File: src/rtl/washer_pkg.sv
// Shared types and default constants for the laundry-room controllers.
package washer_pkg;

    // Arbiter sequencing: wait for a request, hold the main, let pressure recover.
    typedef enum logic [1:0] {
        IDLE = 2'd0,
        FILL = 2'd1,
        GAP  = 2'd2
    } arb_state_t;

    // Defaults sized for the building main: ~1k cycle fill slot, short recovery.
    localparam int MAX_FILL_CYCLES_DEF = 1024;
    localparam int GAP_CYCLES_DEF      = 4;

endpackage

File: src/rtl/rr_picker.sv
// Combinational round-robin search: first set request at or above ptr, wrapping.
module rr_picker #(
    parameter int N_MACHINES = 4,
    parameter int IDW        = $clog2(N_MACHINES)
) (
    input  logic [N_MACHINES-1:0] req,
    input  logic [IDW-1:0]        ptr,
    output logic                  found,
    output logic [IDW-1:0]        index
);

    // Scan from the farthest offset down so the nearest requester is written last and wins.
    always_comb begin
        found = 1'b0;
        index = '0;
        for (int i = N_MACHINES - 1; i >= 0; i--) begin
            if (req[(int'(ptr) + i) % N_MACHINES]) begin
                found = 1'b1;
                index = IDW'((int'(ptr) + i) % N_MACHINES);
            end
        end
    end

endmodule

File: src/rtl/fill_valve_arbiter.sv
// Grants the shared water main to one washer at a time, round-robin, with a
// bounded fill slot and a pressure-recovery gap between grants.
//
// Request/grant semantics: fill_req[i] is a level held by machine i for as long
// as it wants water; grant[i] is the acknowledgement and stays high until the
// machine reports filled[i], drops fill_req[i], or its slot runs out. A request
// is only sampled by arbitration in IDLE; nothing preempts an active grant.
module fill_valve_arbiter
    import washer_pkg::*;
#(
    parameter int N_MACHINES      = 4,
    parameter int MAX_FILL_CYCLES = MAX_FILL_CYCLES_DEF,
    parameter int GAP_CYCLES      = GAP_CYCLES_DEF,
    parameter int IDW             = $clog2(N_MACHINES)
) (
    input  logic                  clk,
    input  logic                  reset,
    input  logic [N_MACHINES-1:0] fill_req,
    input  logic [N_MACHINES-1:0] filled,
    output logic [N_MACHINES-1:0] grant,
    output logic                  valve_open,
    output logic [IDW-1:0]        active_id,
    output logic [N_MACHINES-1:0] slot_expired,
    output logic [1:0]            state_dbg
);

    localparam int CW       = $clog2(MAX_FILL_CYCLES);
    localparam int GW       = (GAP_CYCLES > 1) ? $clog2(GAP_CYCLES) : 1;
    localparam int GAP_LAST = (GAP_CYCLES > 0) ? GAP_CYCLES - 1 : 0;

    localparam logic [CW-1:0] FILL_LAST = CW'(MAX_FILL_CYCLES - 1);
    localparam logic [CW-1:0] FILL_SAT  = '1;
    localparam logic [GW-1:0] GAP_END   = GW'(GAP_LAST);

    arb_state_t            state, state_n;
    logic [CW-1:0]         fill_cnt, fill_n;
    logic [GW-1:0]         gap_cnt, gap_n;
    logic [IDW-1:0]        ptr, ptr_n;
    logic [IDW-1:0]        id_n;
    logic [N_MACHINES-1:0] grant_n, expired_n;
    logic                  pick_found;
    logic [IDW-1:0]        pick_idx;
    logic                  normal_rel, forced_rel;

    rr_picker #(
        .N_MACHINES (N_MACHINES),
        .IDW        (IDW)
    ) u_picker (
        .req   (fill_req),
        .ptr   (ptr),
        .found (pick_found),
        .index (pick_idx)
    );

    assign normal_rel = filled[active_id] | ~fill_req[active_id];
    assign forced_rel = (fill_cnt == FILL_LAST);
    assign valve_open = |grant;
    assign state_dbg  = state;

    // State, counters, pointer and all outputs are registered; reset drops the valve at once.
    always_ff @(posedge clk or negedge reset) begin
        if (!reset) begin
            state        <= IDLE;
            fill_cnt     <= '0;
            gap_cnt      <= '0;
            ptr          <= '0;
            grant        <= '0;
            active_id    <= '0;
            slot_expired <= '0;
        end else begin
            state        <= state_n;
            fill_cnt     <= fill_n;
            gap_cnt      <= gap_n;
            ptr          <= ptr_n;
            grant        <= grant_n;
            active_id    <= id_n;
            slot_expired <= expired_n;
        end
    end

    // Arbitrate in IDLE, supervise the slot in FILL, hold the main closed in GAP.
    always_comb begin
        state_n   = state;
        fill_n    = fill_cnt;
        gap_n     = gap_cnt;
        ptr_n     = ptr;
        grant_n   = grant;
        id_n      = active_id;
        expired_n = '0;
        case (state)
            IDLE: begin
                grant_n = '0;
                if (pick_found) begin
                    grant_n = N_MACHINES'(1) << pick_idx;
                    id_n    = pick_idx;
                    fill_n  = '0;
                    state_n = FILL;
                end
            end
            FILL: begin
                if (normal_rel || forced_rel) begin
                    grant_n = '0;
                    // A normal release in the same cycle as the timeout is not an expiry.
                    if (!normal_rel) expired_n = grant;
                    ptr_n   = (active_id == IDW'(N_MACHINES - 1)) ? '0 : active_id + IDW'(1);
                    gap_n   = '0;
                    state_n = (GAP_CYCLES == 0) ? IDLE : GAP;
                end else if (fill_cnt != FILL_SAT) begin
                    fill_n = fill_cnt + CW'(1);
                end
            end
            GAP: begin
                grant_n = '0;
                if (gap_cnt == GAP_END) state_n = IDLE;
                else                    gap_n   = gap_cnt + GW'(1);
            end
            default: begin
                grant_n = '0;
                state_n = IDLE;
            end
        endcase
    end

endmodule

File: config.mk
export PLATFORM = ihp-sg13g2
export DESIGN_NAME = fill_valve_arbiter
export DESIGN_NICKNAME = d
export VERILOG_FILES = /design/src/rtl/washer_pkg.sv /design/src/rtl/rr_picker.sv /design/src/rtl/fill_valve_arbiter.sv
export SDC_FILE = /design/constraint.sdc
export NUM_CORES = 1
export LEC_CHECK = 0
export BUFFER_PORTS_ARGS = -buffer_cell sg13g2_buf_2
export CELL_PAD_IN_SITES_DETAIL_PLACEMENT = 0
export CELL_PAD_IN_SITES_GLOBAL_PLACEMENT = 2
export CORE_ASPECT_RATIO = 0.8
export CORE_UTILIZATION = 40
export DETAILED_ROUTE_END_ITERATION = 8
export GPL_ROUTABILITY_DRIVEN = 0
export PLACE_DENSITY = 0.94
export SLEW_MARGIN = 40
export SYNTH_ARGS = -nofsm -noshare
export SYNTH_HDL_FRONTEND = slang
export SYNTH_SLANG_ARGS = --single-unit
File: constraint.sdc
create_clock -name clk -period 3.15 [get_ports clk]
set_clock_uncertainty 0.1 [all_clocks]
set_input_delay 0.315 -clock clk [delete_from_list [all_inputs] [get_ports clk]]
set_output_delay 0.315 -clock clk [all_outputs]
set_load 0.01 [all_outputs]
==> results.json, run 1 <==
{
  "row_count": 18,
  "via_count": 1104,
  "grt_setup_unrepaired": "false",
  "globalRouteOverflowTotal": 0,
  "cpLargestDelayFamily": "simple AND/OR/NAND/NOR gates",
  "rrSetupSlack_ns": 1.72,
  "final_area_mm2": 0.00275,
  "min_delay_path_depth": 1,
  "grt_max_degree": 9,
  "finalHoldViolCount": 0,
  "antenna_found_initial": 0,
  "synth_area_mm2": 0.00245,
  "avgRoutedWirePerCell_um": 23.4,
  "relSlewSlack": 0.879,
  "sw_frac_of_total": 0.294,
  "synthSimpleGateAreaFrac": 0.252,
  "fp.dieArea_mm2": 0.0129,
  "grt_first_pass_wirelength_um": 6950,
  "clock-sinks": 26,
  "finalSetupTns_ns": 0,
  "cpMaxStageDelayCell": "or4_1",
  "grt_pass1_vias": 1137,
  "reg2reg_from": "fill_cnt[0]",
  "postCtsSetupRepairBufs": 0,
  "cts-root-buf": "buf_4",
  "cts_resized": 0,
  "leakagePower_nw": 206,
  "die_w_um": 122,
  "initial_utilization": 0.414,
  "r2r_cells": 6,
  "area_delta_synth_final_pct": 12.1,
  "switchingPower_w": 0.000321,
  "syn_nets": 159,
  "crit_path_cell_trace": "nand3_1 -> or4_1 -> and2_2 -> a21oi_2 -> inv_4 -> o21ai_1",
  "viasPerCell": 6.10,
  "cp-end-kind": "flop",
  "path_max_fanout": 7,
  "min_period_over_period": 0.455,
  "crit_type": "reg -> reg",
  "r2r_end": "fill_cnt[3]",
  "grtUsageTotal": 0.0482,
  "hpwl_um": 3300,
  "power_density_mw_per_mm2": 397,
  "multiInputGateArea_mm2": 0.00108,
  "dpl_cell_area_mm2": 0.00266,
  "cp_num_cells": 6,
  "setup_viol": 0,
  "die-height_um": 105,
  "synth_compound_area_frac": 0.153,
  "hold_class": "reg -> reg",
  "min_period_ns": 1.43,
  "ant_nets": 0,
  "drv_fanout": 0,
  "fin_nets": 191,
  "io_pins": 23,
  "comb_power_share": 0.302,
  "coreArea_mm2": 0.00591,
  "crit_arrival_ns": 1.39,
  "drt-pass1-iter-count": 4,
  "hold_end": "slot_expired[3]",
  "clk_path_buf_depth": 2,
  "tap_cells": 0,
  "hold_path.startpoint": "grant[3]",
  "cts_htree_levels": 2,
  "p_seq_frac": 0.579,
  "p_int_w": 0.000770,
  "synth-seq-area-share": 0.520,
  "crit_buf_inv": 1,
  "synth_mux_area_frac": 0.0296,
  "synth_warnings": 1,
  "io_buffers": 22,
  "drc": 0,
  "ys_seq_elements": 26,
  "drt_wl_total_um": 4240,
  "worstSkewPairLatency_ns": 0.19,
  "final_layout_size_suffix_gt1_frac": 0.177,
  "p_clk_frac": 0.119,
  "max-cap-violations": 0,
  "worst_pin_slew_ns": 0.304,
  "synth_cell_type_count": 28,
  "antenna_cells": 0,
  "regArea_mm2": 0.00127,
  "cp.required_ns": 3.11,
  "cts.hold.buffers_added": 0,
  "maxSlewViolCount": 0,
  "fmax_ghz": 0.698,
  "n_fill_cell": 370,
  "cp-start-kind": "flop",
  "synth_xor_xnor_area_share": 0.00593,
  "ir_drop_mv": 4.34,
  "synth.avg_cell_area_um2": 16.4,
  "drtIter0Drc": 76,
  "max_stage_delay_ns": 0.34,
  "synth_comb_area_leader": "simple AND/OR/NAND/NOR gates",
  "cts_inserted_buffers": 5,
  "synth_cells": 149,
  "cts_tree": "built",
  "status": "finished clean",
  "clkTransAtPathRegs_ns": 0.05
}
-- through the flow --
step | util | total power (W) | setup WS [ns] | hold slack (ns) | std cells
6_report | 0.464 | 0.00109 | 1.72 | 0.208 | 181
5_1_grt | 0.464 | 0.00116 | 1.60 | 0.231 | 181
4_1_cts | 0.464 | 0.00110 | 1.70 | 0.217 | 181
3_5_place_dp | 0.450 | 0.000970 | 1.69 | 0.203 | 174
3_3_place_gp | 0.450 | 0.000961 | 1.70 | 0.184 | 174
2_1_floorplan | - | 0.000850 | 1.94 | 0.173 | 149
-- worst reg2reg max path: stages, from the launching register on --
cell      delay (ns)
dfrbpq_1        0.23
nand3_1         0.21
or4_1           0.35
and2_2          0.14
a21oi_2         0.12
inv_4           0.05
o21ai_1         0.10
-- sequential cells by signal, indices dropped and copies added, names as in the netlist --
| signal | count |
|---|---|
| slot_expired | 4 |
| state_dbg | 2 |
| grant | 4 |
| ptr | 2 |
| active_id | 2 |
| gap_cnt | 2 |
| fill_cnt | 10 |
-- power by group through the flow --
stage                     combinational (W)  clock (W)  sequential (W)
after CTS                          0.000335   0.000134        0.000632
after floorplan                    0.000219          0        0.000630
after global placement             0.000326          0        0.000635
after global routing               0.000369   0.000147        0.000643
final                              0.000330   0.000130        0.000631
after detailed placement           0.000330          0        0.000640
-- per-layer routing --
metal | wire [um] | vias up | track usage
Metal5 | 0 | - | 0
Metal4 | 27 | 0 | 0
Metal3 | 1930 | 12 | 0.0760
Metal2 | 2280 | 486 | 0.124
Metal1 | - | 606 | -
-- kinds of logic (layout without fill, tap and decap cells) --
| family | after synthesis | in the layout |
|---|---|---|
| compound gates | 37 | 37 |
| xor+xnor | 1 | 1 |
| buf+inv | 14 | 46 |
| flops | 26 | 26 |
| mux | 4 | 4 |
| simple gates | 67 | 67 |
-- worst max-delay path by stage --
stage	start	end	slack, ns
6_report	fill_cnt[0]	fill_cnt[3]	1.72
3_3_place_gp	fill_req[2]	slot_expired[0]	1.70
4_1_cts	fill_cnt[0]	fill_cnt[3]	1.70
3_5_place_dp	fill_req[2]	slot_expired[2]	1.69
2_1_floorplan	fill_cnt[0]	fill_cnt[1]	1.94
5_1_grt	fill_cnt[0]	fill_cnt[3]	1.60
-- cells in the final DEF (no fill, tap or decap), drive strengths merged, types with 2 or more instances in the layout --
cell    synthesis  final
buf             3     33
dfrbpq         26     26
o21ai          13     13
inv            11     13
a21oi          13     13
nor3           10     10
nand2           9      9
nor2            9      9
nand3           8      8
and2            8      8
nand2b          6      6
a22oi           6      6
a21o            5      5
nor2b           4      4
mux2            4      4
nand4           4      4
or4             2      2
nand3b          2      2
or3             2      2
-- layout make-up --
cell class	count	share of cell area
Sequential cell	26	0.464
Multi-Input combinational cell	109	0.393
Timing Repair Buffer	28	0.0886
Clock buffer	5	0.0264
Inverter	11	0.0238
Clock inverter	2	0.00397
-- Yosys cell counts --
cell       n  share of area
nand4_1    4          0.018
dfrbpq_1  26           0.52
mux2_1     4          0.030
nand3_1    8          0.030
a21oi_2    2          0.012
nor4_1     1         0.0044
a21oi_1   11          0.041
nand2b_1   6          0.022
nor2b_1    4          0.015
and2_2     1         0.0044
nor3_1    10          0.037
buf_4      1         0.0059
and3_1     1         0.0052
xor2_1     1         0.0059
nand3b_1   2          0.010
and2_1     7          0.026
o21ai_1   13          0.048
inv_1     10          0.022
buf_1      1         0.0030
inv_4      1         0.0044
or2_2      1         0.0044
a21o_1     5          0.026
a22oi_1    6          0.027
nand2_1    9          0.027
or3_1      2          0.010
buf_2      1         0.0037
or4_1      2          0.012
nor2_1     9          0.027
Note: power is estimated with default switching activity, not from simulation.
==> run 2, diff against run 1 <==
- CORE_UTILIZATION: 40 -> 33
- PLACE_DENSITY: 0.94 -> 0.84
- clock period: 3.15 -> 1.25 ns (I/O delays scaled with it)
==> results.json, run 2 (synthesis results as in run 1) <==
{
  "cts_htree_levels": 2,
  "clock-sinks": 26,
  "fp.dieArea_mm2": 0.0147,
  "reg.largest.list": "fill_cnt (10), grant (4), slot_expired (4)",
  "globalRouteOverflowTotal": 0,
  "crit_type": "reg -> reg",
  "hold_class": "in -> async",
  "io_pins": 23,
  "max_stage_delay_ns": 0.23,
  "clk_path_buf_depth": 2,
  "crit_path_cell_trace": "nor2_1 -> a22oi_1 -> a21o_2 -> a21oi_2 -> mux2_1",
  "relSlewSlack": 0.884,
  "finalSetupTns_ns": 0,
  "fin_nets": 211,
  "max-cap-violations": 0,
  "maxSlewViolCount": 0,
  "worstSkewPairLatency_ns": 0.19,
  "ant_nets": 0,
  "dpl_cell_area_mm2": 0.00276,
  "cts.hold.buffers_added": 0,
  "cp-end-kind": "flop",
  "largest_reg_flops": 10,
  "sw_frac_of_total": 0.299,
  "r2r_cells": 5,
  "path_max_fanout": 7,
  "cp-start-kind": "flop",
  "fin_hold_ws_ns": 0.0362,
  "min_period_ns": 1.19,
  "area_delta_synth_final_pct": 19.9,
  "finalNonFillerCells": 201,
  "p_int_w": 0.00206,
  "grt_first_pass_wirelength_um": 7350,
  "cpMaxStageDelayCell": "dfrbpq_1",
  "final_layout_size_suffix_gt1_frac": 0.209,
  "crit_arrival_ns": 1.17,
  "final_area_mm2": 0.00294,
  "via_count": 1200,
  "r2r_end": "ptr[1]",
  "die_w_um": 131,
  "final_common_cell": "buf_1",
  "drtIter0Drc": 38,
  "ir_drop_mv": 12.7,
  "cts_tree": "built",
  "comb_power_share": 0.355,
  "coreArea_mm2": 0.00726,
  "cts-root-buf": "buf_4",
  "cp.required_ns": 1.23,
  "hpwl_um": 3700,
  "power_density_mw_per_mm2": 1000,
  "initial_utilization": 0.337,
  "status": "finished clean",
  "switchingPower_w": 0.000877,
  "grt_max_degree": 9,
  "layout_common_cells": "buf_1, dfrbpq_1, buf_2, o21ai_1, inv_1",
  "grt_setup_unrepaired": "true",
  "drt-pass1-iter-count": 4,
  "largest-register": "fill_cnt",
  "row_count": 20,
  "p_clk_frac": 0.111,
  "drt_wl_total_um": 4730,
  "fmax_ghz": 0.842,
  "die-height_um": 112,
  "antenna_found_initial": 0,
  "avgRoutedWirePerCell_um": 23.5,
  "finalHoldViolCount": 0,
  "cts_inserted_buffers": 5,
  "place_inst": 188,
  "p_seq_frac": 0.534,
  "tap_cells": 0,
  "clkTransAtPathRegs_ns": 0.05,
  "antenna_cells": 0,
  "drv_fanout": 0,
  "grtUsageTotal": 0.0451,
  "rrSetupSlack_ns": 0.06,
  "grt_pass1_vias": 1206,
  "min_period_over_period": 0.951,
  "drc": 0,
  "viasPerCell": 5.97,
  "worst_pin_slew_ns": 0.290,
  "io_buffers": 22,
  "reg2reg_from": "active_id[0]",
  "setup_viol": 0,
  "leakagePower_nw": 280
}
## run 2: critical path: cells and delay by family, from the launching register on
family	cells	cell delay, ns
AOI/OAI and AO/OA	3	0.46
DFF	1	0.23
muxes	1	0.21
and+or+nand+nor	1	0.09
## run 2: layout make-up
type | instances | area [um^2]
inverter | 11 | 65.3
clock buffer | 5 | 72.6
sequential | 26 | 1280
timing repair buffer | 48 | 406
fill | 478 | 4320
multi-input combinational | 109 | 1100
clock inverter | 2 | 10.9
## run 2: worst max path at each step
stage / start / endpoint / slack, ns / depth (start not counted)
global route: active_id[0] / fill_cnt[4] / -0.05 / 7
global placement: active_id[0] / ptr[1] / -0.0005 / 5
finish: active_id[0] / ptr[1] / 0.06 / 5
floorplan: fill_cnt[0] / fill_cnt[1] / 0.04 / 6
CTS: active_id[0] / fill_cnt[5] / 0.03 / 6
detailed placement: active_id[0] / ptr[0] / 0.02 / 5
## run 2: metrics by stage
| stage | utilization | total power (W) | setup WS [ns] |
|---|---|---|---|
| 6_report | 0.405 | 0.00294 | 0.0619 |
| 5_1_grt | 0.405 | 0.00314 | -0.0520 |
| 4_1_cts | 0.393 | 0.00285 | 0.0313 |
| 3_5_place_dp | 0.381 | 0.00251 | 0.0226 |
| 3_3_place_gp | 0.381 | 0.00249 | -0.000537 |
| 2_1_floorplan | - | 0.00214 | 0.0359 |
## run 2: layer usage
layer	vias to the layer above	GRT usage	wire length [um]
Metal5	-	0	0
Metal3	30	0.0776	2200
Metal1	650	-	-
Metal2	520	0.106	2410
Metal4	0	0.000662	113
## run 2: what timing repair did
| action | CTS | global route |
|---|---|---|
| gates cloned | 0 | 0 |
| endpoints found under the hold margin | 0 | 0 |
| resized for setup | 1 | 8 |
| pin swaps | 0 | 5 |
| endpoints found under the setup margin | 1 | 16 |
| setup buffers | 0 | 6 |
## run 2: power by group through the flow
stage	registers (W)	logic [W]	clock network (W)
3_5_place_dp	0.00158	0.000931	0
6_report	0.00157	0.00104	0.000327
2_1_floorplan	0.00159	0.000552	0
4_1_cts	0.00156	0.000941	0.000347
5_1_grt	0.00159	0.00117	0.000378
3_3_place_gp	0.00157	0.000921	0
==> run 3, diff against run 2 <==
- CORE_UTILIZATION: 33 -> 34
- PLACE_DENSITY: 0.84 -> 0.85
- SYNTH_HIERARCHICAL: not set -> 1
==> results.json, run 3 <==
{
  "status": "finished clean",
  "worst_pin_slew_ns": 0.247,
  "min_period_ns": 1.20,
  "die_w_um": 133,
  "cts_inserted_buffers": 5,
  "dr_wl_metal3_um": 2400,
  "synth_cells": 160,
  "cpMaxStageDelayCell": "mux4_1",
  "synthMostInstantiatedCell": "dfrbpq_1",
  "synth_cell_type_count": 27,
  "post-place-ws_ns": 0.00537,
  "grtUsageTotal": 0.0524,
  "worstSkewPairLatency_ns": 0.20,
  "antenna_found_initial": 0,
  "synth_top_area_share": 0.485,
  "setup_viol": 0,
  "cts-root-buf": "buf_4",
  "grt_first_pass_wirelength_um": 8900,
  "drc": 0,
  "layout_common_cells": "buf_2, dfrbpq_1, buf_1, o21ai_1, inv_1",
  "grt_pass1_vias": 1388,
  "clk_path_buf_depth": 2,
  "cp-start-kind": "flop",
  "final_layout_size_suffix_gt1_frac": 0.188,
  "dpl_cell_area_mm2": 0.00297,
  "min_period_over_period": 0.956,
  "initial_utilization": 0.354,
  "io_buffers": 22,
  "hpwl_um": 4240,
  "hold_class": "in -> async",
  "synthFlopType": "dfrbpq_1",
  "crit_type": "reg -> reg",
  "wl_metal2_um": 3110,
  "top_layer": "Metal5",
  "power_density_mw_per_mm2": 930,
  "reg.largest.list": "fill_cnt (10), grant (4), slot_expired (4)",
  "drt_wl_total_um": 5590,
  "ant_nets": 0,
  "max-cap-violations": 0,
  "synth_warnings": 4,
  "io_pins": 23,
  "finalNonFillerCells": 213,
  "antenna_cells": 0,
  "drtIter0Drc": 77,
  "largest-register": "fill_cnt",
  "yosysTopAreaCell": "dfrbpq_1",
  "clock-sinks": 26,
  "synth_common_cells": "dfrbpq_1, o21ai_1, inv_1",
  "final_area_mm2": 0.00311,
  "finalHoldViolCount": 0,
  "coreArea_mm2": 0.00740,
  "finalPower_w": 0.00290,
  "leakagePower_nw": 277,
  "largest_reg_flops": 10,
  "fin_hold_ws_ns": 0.0745,
  "area_delta_synth_final_pct": 18.7,
  "final_common_cell": "buf_2",
  "viasPerCell": 6.38,
  "wl_metal4_um": 68,
  "cts_tree": "built",
  "syn_nets": 170,
  "crit_arrival_ns": 1.18,
  "crit_path_cell_trace": "inv_2 -> mux4_1 -> nor4_1 -> mux2_1",
  "fin_ws_ns": 0.0546,
  "synth_area_mm2": 0.00262,
  "cts.hold.buffers_added": 0,
  "die-height_um": 114,
  "relSlewSlack": 0.901,
  "synth.avg_cell_area_um2": 16.4,
  "drv_fanout": 0,
  "fin_nets": 223,
  "r2r_end": "fill_cnt[2]",
  "cp.required_ns": 1.23,
  "ir_drop_mv": 9.28,
  "grt_max_degree": 9,
  "max_stage_delay_ns": 0.29,
  "cts_htree_levels": 2,
  "via_count": 1360,
  "reg2reg_from": "active_id[0]",
  "clkTransAtPathRegs_ns": 0.05,
  "rrSetupSlack_ns": 0.05,
  "tap_cells": 0,
  "place_inst": 202,
  "avgRoutedWirePerCell_um": 26.2,
  "path_max_fanout": 4,
  "drt-pass1-iter-count": 4,
  "cp-startpoint": "active_id[0]",
  "globalRouteOverflowTotal": 0,
  "fmax_ghz": 0.837,
  "crit_end": "fill_cnt[2]",
  "fp.dieArea_mm2": 0.0151,
  "ys_seq_elements": 26,
  "row_count": 20,
  "synth-seq-area-share": 0.485,
  "r2r_cells": 4,
  "maxSlewViolCount": 0,
  "cp-end-kind": "flop",
  "synth_area_leaders": "dfrbpq_1, o21ai_1, nand4_1"
}
-- run 3: per-layer routing --
metal	track usage	vias to the layer above
Metal3	0.0816	24
Metal5	0	-
Metal1	-	710
Metal2	0.135	624
Metal4	0	2
-- run 3: metrics by stage --
step	utilization	setup TNS [ns]
after floorplan	-	0
final	0.421	0
after global routing	0.421	-0.00386
after detailed placement	0.401	0
after CTS	0.413	0
after global placement	0.401	0
-- run 3: cell families after synthesis --
group | after synthesis | share of synthesized area
compound gates | 31 | 0.115
xor+xnor | 1 | 0.00553
mux | 8 | 0.0705
flops | 26 | 0.485
buf+inv | 21 | 0.0484
simple gates | 73 | 0.275
-- run 3: layout make-up --
class / instances / area, um^2
Fill cell: 476 / 4290
Sequential cell: 26 / 1270
Multi-Input combinational cell: 113 / 1240
Timing Repair Buffer: 52 / 430
Inverter: 15 / 83.5
Clock buffer: 5 / 72.6
Clock inverter: 2 / 10.9
-- run 3: critical path, delay by kind of cell (launching register included) --
kind	cells	cell delay, ns
muxes	2	0.50
and+or+nand+nor	1	0.22
DFF	1	0.19
buffers and inverters	1	0.07
-- run 3: how the worst min path moves through the flow --
stage | start | end
2_1_floorplan | reset | active_id[0]
3_3_place_gp | fill_cnt[9] | fill_cnt[9]
3_5_place_dp | fill_cnt[9] | fill_cnt[9]
4_1_cts | reset | fill_cnt[6]
5_1_grt | reset | fill_cnt[6]
6_report | reset | fill_cnt[0]
-- run 3: where the power goes --
| group | total, W | switching [W] | internal [W] |
|---|---|---|---|
| Combinational | 0.00101 | 0.000566 | 0.000448 |
| Clock | 0.000337 | 0.000184 | 0.000153 |
| Sequential | 0.00155 | 0.000133 | 0.00141 |
| Total | 0.00290 | 0.000882 | 0.00201 |
-- run 3: repair_timing --
action | 4_1_cts | 5_1_grt
pin swaps | 1 | 4
setup buffers | 1 | 3
resized for setup | 0 | 7
gates cloned | 0 | 0
endpoints found under the setup margin | 2 | 20
